<file path="config.mk">
export PLATFORM = asap7
export DESIGN_NAME = johnson_counter_n
export DESIGN_NICKNAME = d
export VERILOG_FILES = /design/src/rtl/johnson_counter_n.sv
export SDC_FILE = /design/constraint.sdc
export NUM_CORES = 1
export LEC_CHECK = 0
export ABC_CLOCK_PERIOD_IN_PS = 402
export BUFFER_PORTS_ARGS = -buffer_cell BUFx4_ASAP7_75t_R
export CAP_MARGIN = 30
export CORE_AREA = 1.5 1.5 5.6 5.8
export CORNER = TC
export CTS_CLUSTER_SIZE = 16
export DETAILED_ROUTE_END_ITERATION = 12
export DIE_AREA = 0 0 7.1 7.3
export GPL_TIMING_DRIVEN = 0
export PLACE_DENSITY = 0.78
export SLEW_MARGIN = 20
export SYNTH_ARGS = -nofsm -noshare
export SYNTH_HDL_FRONTEND = slang
export SYNTH_SLANG_ARGS = --single-unit
</file>
<file path="constraint.sdc">
# times in ps, capacitances in fF
create_clock -name clk -period 402 [get_ports clk]
set_clock_uncertainty 15 [all_clocks]
set_input_delay 80.4 -clock clk [delete_from_list [all_inputs] [get_ports clk]]
set_output_delay 80.4 -clock clk [all_outputs]
set_load 2 [all_outputs]
</file>
<file path="src/rtl/johnson_counter_n.sv">
// johnson_counter_n
// Parametrised bidirectional Johnson (twisted-ring) counter. The 2*WIDTH
// phases give a glitch-free sequencer. The block also provides parallel load,
// binary phase decode, a registered wrap pulse, and illegal-state detection
// with optional self-correction back to phase 0.
module johnson_counter_n #(
  parameter int WIDTH        = 4,
  parameter bit SELF_CORRECT = 1'b1,
  parameter int PW           = $clog2(2 * WIDTH)
) (
  input  logic             clk,
  input  logic             clear_n,
  input  logic             en,
  input  logic             count_mode,
  input  logic             load,
  input  logic [WIDTH-1:0] load_val,
  output logic [WIDTH-1:0] q_out,
  output logic [PW-1:0]    phase,
  output logic             phase_valid,
  output logic             illegal,
  output logic             wrap
);

  localparam logic [PW-1:0] LAST_PHASE = PW'(2 * WIDTH - 1);

  logic [WIDTH-1:0] q_q, q_d;
  logic             wrap_q, wrap_d;

  logic [WIDTH-1:0] thermo;     // pattern folded so that ones sit at the LSB end
  logic [PW:0]      ones_cnt;   // one extra bit so that 2*WIDTH is representable
  logic [PW:0]      phase_full;
  logic             legal;
  logic             shifting;

  // Phase decode: fold MSB-anchored patterns onto LSB-anchored ones, then
  // check for a contiguous run of ones and count them.
  // NOTE: always_comb assigns every output a default first, so no path can
  // leave a value unassigned and infer a latch.
  always_comb begin
    ones_cnt   = '0;
    thermo     = q_q[WIDTH-1] ? ~q_q : q_q;
    legal      = ((thermo & (thermo + WIDTH'(1))) == '0);
    for (int i = 0; i < WIDTH; i++) begin
      ones_cnt = ones_cnt + (PW + 1)'(q_q[i]);
    end
    phase_full = q_q[WIDTH-1] ? ((PW + 1)'(2 * WIDTH) - ones_cnt) : ones_cnt;
  end

  assign phase_valid = legal;
  assign illegal     = ~legal;
  assign phase       = legal ? phase_full[PW-1:0] : '0;

  // Next state by priority: load, then self-correct, then shift, else hold.
  // wrap is raised only for a real phase move across the 0 / 2*WIDTH-1 boundary.
  always_comb begin
    q_d      = q_q;
    wrap_d   = 1'b0;
    shifting = 1'b0;
    if (load) begin
      q_d = load_val;
    end else if (SELF_CORRECT && !legal) begin
      q_d = '0;
    end else if (en) begin
      shifting = 1'b1;
      if (count_mode) begin
        q_d    = {q_q[WIDTH-2:0], ~q_q[WIDTH-1]};
        wrap_d = legal && (phase_full[PW-1:0] == LAST_PHASE);
      end else begin
        q_d    = {~q_q[0], q_q[WIDTH-1:1]};
        wrap_d = legal && (phase_full[PW-1:0] == '0);
      end
    end
  end

  // State register with synchronous active-low clear.
  // NOTE: sequential state uses non-blocking assignments, so every flop
  // samples the pre-edge values and ordering between blocks does not matter.
  always_ff @(posedge clk) begin
    if (!clear_n) begin
      q_q    <= '0;
      wrap_q <= 1'b0;
    end else begin
      q_q    <= q_d;
      wrap_q <= wrap_d;
    end
  end

  assign q_out = q_q;
  assign wrap  = wrap_q;

endmodule

</file>
[Yosys cells after proc, flatten, opt, wreduce, memory -nomap -nowiden]
Cells that the tools add are included.
Storage, ports and cells
  output and inout port bits: 10
  register bits after elaboration: 5
  input bits: 9
  logic and storage cells: 29
Operators by class
  mux-type cells: 8
  $add $sub $neg: 5
  bitwise logic cells: 7
  reduce and logical (&&, ||, !) cells: 5
  equal/unequal tests: 2
Operators by type and width (count)
  4-bit two-way mux: 5
  3-bit two-way mux: 2
  1-bit NOT: 5
  4-bit by 1-bit adder with 4-bit output, second input constant: 1
  4-bit bitwise AND: 1
  4-bit logical NOT: 1
  4-bit NOT: 1
  4-bit OR reduction: 1
  2-bit by 1-bit adder with 3-bit output: 1
  3-bit by 1-bit adder with 3-bit output: 1
  3-bit == test, second input constant: 1
  3-bit logical NOT: 1
  3-bit != test, second input constant: 1
  1-bit by 3-bit subtractor with 3-bit output, first input constant: 1
  1-bit by 1-bit adder with 2-bit output: 1
  1-bit logical AND: 2
  1-bit two-way mux: 1

[Depth between registers and ports, before layout]
Gate-level depths: netlist of run 1.
  depth in word-level cells: 8
  gate-level depth with buffers: 7
  mapped depth without buffers: 6

[Least setup slack after synthesis of run 1]
OpenSTA, ideal clock, no wires.
  kind: register -> output
  from: reg q_q[0], in the netlist q_out[0]
  to: out phase[0]
  path slack: 64.8 ps
  data required time: 306.6 ps
  stages on the path, launching flop included: 5
  path buffers: 0
  arrival: 241.8 ps
  path through: DFFHQNx1 > INVx1 > FAx1 > XOR2x2 > AND2x2
On the way
  word-level cells in the longest chain between the ends: 6
  elaborated cells on any way between the ends: 11
  classes of those cells: 5 x add/sub; 3 x mux; 2 x bitwise; 1 x reduce/logical
Ends and longest elaborated chain
  start, declared: RTL line 26  | logic [WIDTH-1:0] q_q, q_d;
  start signal, assigned: RTL line 83  | q_q <= q_d;
  1-bit by 1-bit adder with 2-bit output / 4-bit NOT (equally long branches): RTL line 44, 41
  2-bit by 1-bit adder with 3-bit output / 4-bit two-way mux (equally long branches): RTL line 44, 41
  3-bit by 1-bit adder with 3-bit output / 4-bit by 1-bit adder with 4-bit output (equally long branches): RTL line 44, 42
  1-bit by 3-bit subtractor with 3-bit output / 4-bit bitwise AND (equally long branches): RTL line 46, 42
  3-bit two-way mux / 4-bit logical NOT (equally long branches): RTL line 46, 42
  3-bit two-way mux *: RTL line 51  | assign phase = legal ? phase_full[PW-1:0] : '0;
  end, declared: RTL line 18  | output logic [PW-1:0] phase,
Mark *: on every way between the ends. The rest lies on a longest branch, timed or not.

[Worst setup path in the final report of run 1]
Ends and elaborated chain as after synthesis.

==> results.json, run 1 <==
{
  "relSlewSlack": 0.811,
  "cts.sinks": 5,
  "io_buffers": 17,
  "core_area_um2": 16.4,
  "grt_pass1_wl_um": 225,
  "cts_resized": 0,
  "cts_buffers": 3,
  "reg2reg_slack_ps": 99,
  "status": "completed",
  "min-delay-start": "en",
  "post-route-period-util": 0.963,
  "worstSetupStartpointType": "register",
  "drive_gt1_frac": 0.512,
  "syn_inst": 60,
  "cp.required_ps": 307,
  "total_power_uw": 70.7,
  "p_leak_uw": 0.00845,
  "slowest_stage": "DFFHQNx1",
  "clock_latency_ps": 36,
  "synth.most_common_cell": "INVx1",
  "place_congestion": 0.469,
  "synth_area_um2": 6.62,
  "cts-htree-levels": 1,
  "synth_area_leaders": "DFFHQNx1, AO22x1, NAND2x1",
  "ff2ff_path_depth": 7,
  "synth-seq-cells": 5,
  "power_density_mw_per_mm2": 7360,
  "final.fill_count": 97,
  "rsz0062_at_grt": "no",
  "utilization": 0.586,
  "crit_fanout": 6,
  "wl_m2_um": 58,
  "grt_usage": 0.0356,
  "initial_core_util": 0.404,
  "ys_types": 20,
  "initialDrtViolationCount": 8,
  "synthTopCellsByCount": "INVx1, NAND2x1, AO21x1",
  "ioPinCount": 19,
  "grt_max_degree": 9,
  "die_w_um": 7.10,
  "rr_startpoint": "q_out[0]",
  "final.min_clock_period_ps": 387,
  "path_class": "register to primary output",
  "hold_end": "wrap",
  "num_vias": 558,
  "drc": 0,
  "syn-mean-instance-area_um2": 0.110,
  "r2r-end": "wrap",
  "max_stage_delay_ps": 72,
  "async_flop_share": 0,
  "syn_nets": 70,
  "wl_per_cell_um": 1.24,
  "num_antenna_cells": 0,
  "wl_m3_um": 59,
  "crit_start": "q_out[0]",
  "whs_path_depth": 3,
  "via_per_inst": 4.98,
  "worst_pin_slew_ps": 60.4,
  "syn2layout_area_growth_pct": 45.2,
  "ys_warn_count": 1,
  "yosysTopAreaCell": "DFFHQNx1",
  "die_h_um": 7.30,
  "dr_wl_m4_um": 13,
  "synth_ff_type": "DFFHQNx1",
  "root_buffer": "BUFx2",
  "synth_top_area_share": 0.220,
  "path_clk_slew_ps": 12,
  "worst_ep_arrival_time_ps": 292,
  "first_pass_iters": 2,
  "grt_pass1_vias": 535,
  "fmax_ghz": 2.58,
  "ant_nets": 0,
  "finalHoldViolCount": 0,
  "whs_ps": 73.3,
  "ys_seq_area_frac": 0.220,
  "dpl.hpwl_um": 119,
  "ir_drop_mv": 2.23,
  "dieArea_um2": 51.8,
  "num-nets-final": 93,
  "cts_tree": "done",
  "drt_wl_total_um": 139,
  "cts_buffer_depth": 2,
  "final.setup.tns_ps": 0,
  "hold_class": "input pin to register",
  "finalMaxSlewViolations": 0,
  "end_kind": "primary output",
  "maxCapViolations": 0,
  "num_rows": 15,
  "final-setup-viol-count": 0,
  "worstPathCellList": "INVx1 > FAx1 > BUFx3 > XOR2x2 > AND2x2 > BUFx4",
  "overflow": 0
}
==> flip-flops by register name (all words and copies together), names as in the netlist <==
| name | flops |
|---|---|
| q_out | 4 |
| wrap | 1 |
==> worst max path at each step <==
| stage | endpoint | slack, ps | cells after the start |
|---|---|---|---|
| floorplan | phase[0] | 65 | 4 |
| global placement | phase[0] | 35 | 5 |
| detailed placement | phase[0] | 36 | 5 |
| CTS | phase[0] | 17 | 6 |
| global route | phase[0] | 6 | 6 |
| finish | phase[0] | 15 | 6 |
==> cell families (layout without fill, tap and decap cells) <==
group           count (synthesis)  in the layout  synth area share
compound gates                 19             19             0.313
buf+inv                        14             36             0.134
flops                           5              5             0.220
simple gates                   20             20             0.278
xor+xnor                        1              1            0.0242
fa+ha+maj                       1              1            0.0308
==> what timing repair did <==
item                                    in CTS  in global routing
hold buffers                                 0                  0
setup buffers                                1                  0
endpoints found under the setup margin       1                  0
==> through the flow <==
step / cell area, µm² / cells / setup slack (ps)
detailed placement: 9.23 / 107 / 35.9
floorplan: 6.62 / 60 / 64.8
finish: 9.61 / 112 / 14.8
CTS: 9.61 / 112 / 16.5
global placement: 9.23 / 107 / 35.4
global route: 9.61 / 112 / 5.65
==> layout by cell type, fill, tap and decap left out <==
cell type / Yosys / layout
AND4x1: 1 / 1
AND3x1: 1 / 1
INVx2: 1 / 1
BUFx2: 2 / 6
OR2x2: 1 / 1
FAx1: 1 / 1
OAI21x1: 1 / 1
AO21x1: 6 / 6
AND2x4: 1 / 1
BUFx3: 0 / 1
AND2x2: 5 / 5
DFFHQNx1: 5 / 5
OA21x2: 3 / 3
OR4x1: 1 / 1
AO22x1: 5 / 5
INVx1: 9 / 9
BUFx6f: 2 / 2
NAND2x1: 7 / 7
XOR2x2: 1 / 1
OA211x2: 4 / 4
NOR2x1: 3 / 3
BUFx4: 0 / 17
==> where the power goes <==
group / internal (µW) / total [µW] / switching [µW]
registers: 16.7 / 18.1 / 1.39
clock network: 9.95 / 16.1 / 6.13
logic: 21.2 / 36.6 / 15.4
==> final cells by class <==
class	instances	area, µm²	area share
multi-input cells	41	4.27	0.445
repair buffers	18	1.82	0.190
flip-flops and latches	5	1.46	0.152
well taps	30	0.875	0.0910
inverters	10	0.452	0.0470
plain buffers	4	0.437	0.0455
clock buffers	4	0.292	0.0303
==> metal layers <==
layer | track usage | part of all wire
M2 | 0.0678 | 0.42
M6 | 0 | 0
M7 | 0 | 0
M3 | 0.0643 | 0.42
M4 | 0.0235 | 0.094
M5 | 0.0204 | 0.050
==> critical path: cells and delay by family, from the launching register on <==
kind / cells / cell delay, ps
and+or+nand+nor: 1 / 19
DFF: 1 / 72
xor gates and xnor gates: 1 / 34
adders and majority gates: 1 / 47
buffers and inverters: 3 / 83
(Power assumes the default switching activity.)
==> inputs of run 2 (changes only) <==
- ABC_CLOCK_PERIOD_IN_PS: 402 -> 390
- BUFFER_PORTS_ARGS: -buffer_cell BUFx4_ASAP7_75t_R -> -buffer_cell BUFx2_ASAP7_75t_R
- clock period: 402 -> 390 ps (I/O delays scaled with it)
==> run 2 against run 1 <==
Effect of this change: final area down 2.9%; via count grew 4.3%; count of clock-buffer cells in the layout did not move; register-to-register slack worse by 3 ps; worst setup slack better by 4.1 ps; first-iteration DRC count fell by 50%; largest cell class unchanged; largest power group unchanged; highest routed layer unchanged.
==> results.json, run 2 (synthesized netlist as in run 1, its figures left out) <==
{
  "via_per_inst": 5.11,
  "grt_usage": 0.0366,
  "finalMaxSlewViolations": 0,
  "grt_pass1_vias": 580,
  "num_vias": 582,
  "path_class": "register to primary output",
  "root_buffer": "BUFx2",
  "rsz0062_at_grt": "no",
  "syn2layout_area_growth_pct": 41.0,
  "cts_buffer_depth": 2,
  "cp.required_ps": 297,
  "num_antenna_cells": 0,
  "place_congestion": 0.470,
  "ir_drop_mv": 2.60,
  "dpl.hpwl_um": 125,
  "mostFrequentLayoutCells": "BUFx2, INVx1, NAND2x1",
  "num_rows": 15,
  "cts_hold_buf": 0,
  "ioPinCount": 19,
  "io_buffers": 17,
  "max_stage_delay_ps": 75,
  "post-route-period-util": 0.952,
  "wl_per_cell_um": 1.34,
  "place_ws_ps": 29.4,
  "drt_wl_total_um": 153,
  "die_h_um": 7.30,
  "first_pass_iters": 3,
  "core_area_um2": 16.4,
  "ant_nets": 0,
  "largest_reg_flops": 4,
  "num-nets-final": 95,
  "finalHoldViolCount": 0,
  "final.min_clock_period_ps": 371,
  "relSlewSlack": 0.864,
  "dieArea_um2": 51.8,
  "drc": 0,
  "critical-path-top-delay-family": "flip-flops",
  "final.setup.tns_ps": 0,
  "initial_core_util": 0.404,
  "power_density_mw_per_mm2": 7610,
  "worst_ep_arrival_time_ps": 278,
  "grt_max_degree": 9,
  "finalWorstSetupSlack_ps": 18.9,
  "cts_tree": "done",
  "final-setup-viol-count": 0,
  "cts.sinks": 5,
  "drive_gt1_frac": 0.560,
  "clock_latency_ps": 36,
  "path_clk_slew_ps": 12,
  "status": "completed",
  "overflow": 0,
  "layout_commonest_cell": "BUFx2",
  "path_buf_inv": 3,
  "hold_class": "input pin to register",
  "maxCapViolations": 0,
  "initialDrtViolationCount": 4,
  "slowest_stage": "DFFHQNx2",
  "worst_pin_slew_ps": 43.4,
  "worstPathCellList": "INVx2 > FAx1 > BUFx3 > XOR2x2 > AND2x2 > BUFx2",
  "grt_pass1_wl_um": 236,
  "cts_buffers": 3,
  "cts-htree-levels": 1,
  "p_leak_uw": 0.00781,
  "crit_fanout": 6,
  "end_kind": "primary output",
  "fmax_ghz": 2.69,
  "die_w_um": 7.10,
  "worstSetupStartpointType": "register"
}
-- run 2: cell types whose count changed in the layout (fill, tap and decap cells not counted), sizes merged --
cell / delta
BUF: +2
-- run 2: metrics by stage --
stage	power [µW]	hold WS, ps	util	cell area, µm²	cells
2_1_floorplan	44.3	75.4	-	6.62	60
3_3_place_gp	52.1	79.1	0.532	8.73	107
3_5_place_dp	52.6	80.6	0.532	8.73	107
4_1_cts	70.2	65.4	0.556	9.11	112
5_1_grt	73.8	65.4	0.569	9.33	114
6_report	71.0	65.9	0.569	9.33	114
-- run 2: cell type report --
cell class              instances  area [µm²]
repair buffers                 20        1.50
fillers                       101        7.07
plain buffers                   4       0.437
flip-flops and latches          5        1.47
inverters                      10       0.481
well taps                      30       0.875
multi-input cells              41        4.27
clock buffers                   4       0.292
-- run 2: power breakdown --
group | total [µW] | switching [µW] | leakage [µW] | internal [µW]
Clock | 16.5 | 6.28 | 0.000273 | 10.3
Sequential | 18.6 | 1.36 | 0.00118 | 17.3
Combinational | 35.8 | 16.6 | 0.00637 | 19.3
-- run 2: worst paths after layout --
path | start | endpoint | slack [ps] | depth (start not counted)
setup reg to reg | q_out[0] | wrap | 96 | 7
hold reg to reg | q_out[3] | wrap | 74 | 2
hold / removal | clear_n | wrap | 66 | 3
setup / recovery | q_out[0] | phase[0] | 19 | 6
-- run 2: layer usage --
metal	vias to the layer above	track usage	share of wire	routed length [µm]
M3	38	0.0738	0.48	74
M4	6	0.0324	0.12	18
M1	244	-	-	-
M5	0	0.00679	0.026	4
M7	-	0	0	0
M6	0	0	0	0
M2	294	0.0657	0.36	55
-- run 2: timing repair --
action	CTS	global route
gates resized for setup	0	3
endpoints found under the setup margin	1	1
pin swaps	1	1
setup buffers	1	2
-- run 2: worst register-to-register path, stage by stage, from the launching register on --
cell	delay [ps]
DFFHQNx2	75
INVx2	21
FAx1	46
BUFx3	27
OR4x1	41
OAI21x1	9
AO22x1	23
AND3x1	24
==> inputs of run 3 (changes only) <==
- CORE_AREA: 1.5 1.5 5.6 5.8 -> unset
- CORE_ASPECT_RATIO: unset -> 1.1
- CORE_MARGIN: unset -> 1.5
- CORE_UTILIZATION: unset -> 35
- DIE_AREA: 0 0 7.1 7.3 -> unset
- PLACE_DENSITY: 0.78 -> 0.71
==> run 3 against run 2 <==
Effect of this change: cell count did not move; final area is 1.3% lower; total power shrank 1.9%; flip-flop and latch count unchanged; via count down 4.0%; die area is 4.2% higher; worst hold slack improved by 1.1 ps; sequential power hardly changed; wire length is 6.5% lower; critical path type unchanged; largest cell class unchanged; highest routed layer unchanged.
==> results.json, run 3 (synthesized netlist as in run 1, its figures left out) <==
{
  "ioPinCount": 19,
  "layout_commonest_cell": "BUFx2",
  "grt_pass1_wl_um": 241,
  "mostFrequentLayoutCells": "BUFx2, INVx1, NAND2x1",
  "root_buffer": "BUFx2",
  "initial_core_util": 0.373,
  "worst_pin_slew_ps": 43.6,
  "cts_tree": "done",
  "combPwrFrac": 0.496,
  "dr_wl_m4_um": 11,
  "grt_max_degree": 9,
  "syn2layout_area_growth_pct": 39.2,
  "grt_util_m4": 0.0210,
  "final.min_clock_period_ps": 376,
  "ir_drop_mv": 1.71,
  "final-setup-viol-count": 0,
  "wl_m2_um": 51,
  "whs_ps": 67.0,
  "drt_wl_total_um": 143,
  "post-route-period-util": 0.964,
  "via_per_inst": 4.90,
  "grt_use_m2": 0.0608,
  "num-nets-final": 93,
  "cp.required_ps": 297,
  "grt_pass1_vias": 555,
  "maxCapViolations": 0,
  "io_buffers": 17,
  "clock_power_share": 0.233,
  "hold_class": "input pin to register",
  "power_density_mw_per_mm2": 7560,
  "overflow": 0,
  "cts_buffer_depth": 2,
  "end_kind": "primary output",
  "largest_reg_flops": 4,
  "num_vias": 559,
  "swShare": 0.337,
  "p_leak_uw": 0.00754,
  "die_h_um": 7.56,
  "relSlewSlack": 0.864,
  "top_usage_layer": "M3",
  "dpl.hpwl_um": 122,
  "clock_latency_ps": 35,
  "cts.sinks": 5,
  "p_int_uw": 46.2,
  "finalMaxSlewViolations": 0,
  "cts_hold_buf": 0,
  "cts-htree-levels": 1,
  "die_w_um": 7.15,
  "p_seq_frac": 0.272,
  "wl_per_cell_um": 1.25,
  "crit_fanout": 6,
  "num_rows": 16,
  "place_congestion": 0.481,
  "path_clk_slew_ps": 12,
  "worst_ep_arrival_time_ps": 283,
  "core_area_um2": 17.7,
  "drc": 0,
  "finalHoldViolCount": 0,
  "ant_nets": 0,
  "final.setup.tns_ps": 0,
  "path_class": "register to primary output",
  "grt_usage": 0.0355,
  "fmax_ghz": 2.66,
  "first_pass_iters": 2,
  "cts_buffers": 3,
  "initialDrtViolationCount": 13,
  "wl_m3_um": 70,
  "rsz0062_at_grt": "no",
  "drive_gt1_frac": 0.549,
  "p_sw_uw": 23.5,
  "num_antenna_cells": 0,
  "status": "completed",
  "grt_use_m3": 0.0718,
  "dieArea_um2": 54.0,
  "worstSetupStartpointType": "register"
}
## run 3: what timing repair did
item	in CTS	in global routing
endpoints found under the setup margin	1	1
setup buffers	1	0
pin swaps	1	0
resized for setup	0	3
## run 3: metal layers
| layer | vias up | part of all wire |
|---|---|---|
| M7 | - | 0 |
| M6 | 0 | 0 |
| M5 | 0 | 0.063 |
| M4 | 15 | 0.077 |
| M3 | 26 | 0.49 |
| M2 | 278 | 0.36 |
| M1 | 240 | - |
## run 3: critical path, stage by stage, from the launching register on
cell	delay [ps]
DFFHQNx2	73
INVx2	28
FAx1	46
BUFx3	26
XOR2x2	34
AND2x2	19
BUFx2	20
## run 3: cell type report
class                      instances  area, µm²
buffer                             4      0.437
clock buffer                       4      0.292
fill                             119       8.51
inverter                          10      0.467
multi-input combinational         41       4.27
sequential                         5       1.49
tap                               32      0.933
timing repair buffer              18       1.33
## run 3: power groups by stage
stage,clock [µW],sequential (µW),combinational [µW]
after global placement,0,19.1,33.2
after CTS,16.5,18.7,34.8
after detailed placement,0,19.0,33.6
final,16.2,18.9,34.5
after floorplan,0,18.8,25.5
after global routing,17.3,19.0,36.3
## run 3: through the flow
step	setup slack [ps]	area [µm²]	instances	total power, µW	utilization
global placement	24.4	8.79	109	52.3	0.496
detailed placement	25.6	8.79	109	52.6	0.496
finish	14.2	9.21	114	69.7	0.520
global route	2.30	9.21	114	72.7	0.520
CTS	7.52	9.17	114	70.0	0.517
floorplan	55.2	6.62	60	44.3	-
## run 3: worst paths after layout
kind | from | end | slack (ps) | cells after the start
worst max-delay path | q_out[3] | phase[0] | 14 | 6
worst min-delay path | clear_n | wrap | 67 | 3
worst max register to register | q_out[3] | wrap | 92 | 7
worst min register to register | q_out[3] | wrap | 82 | 3
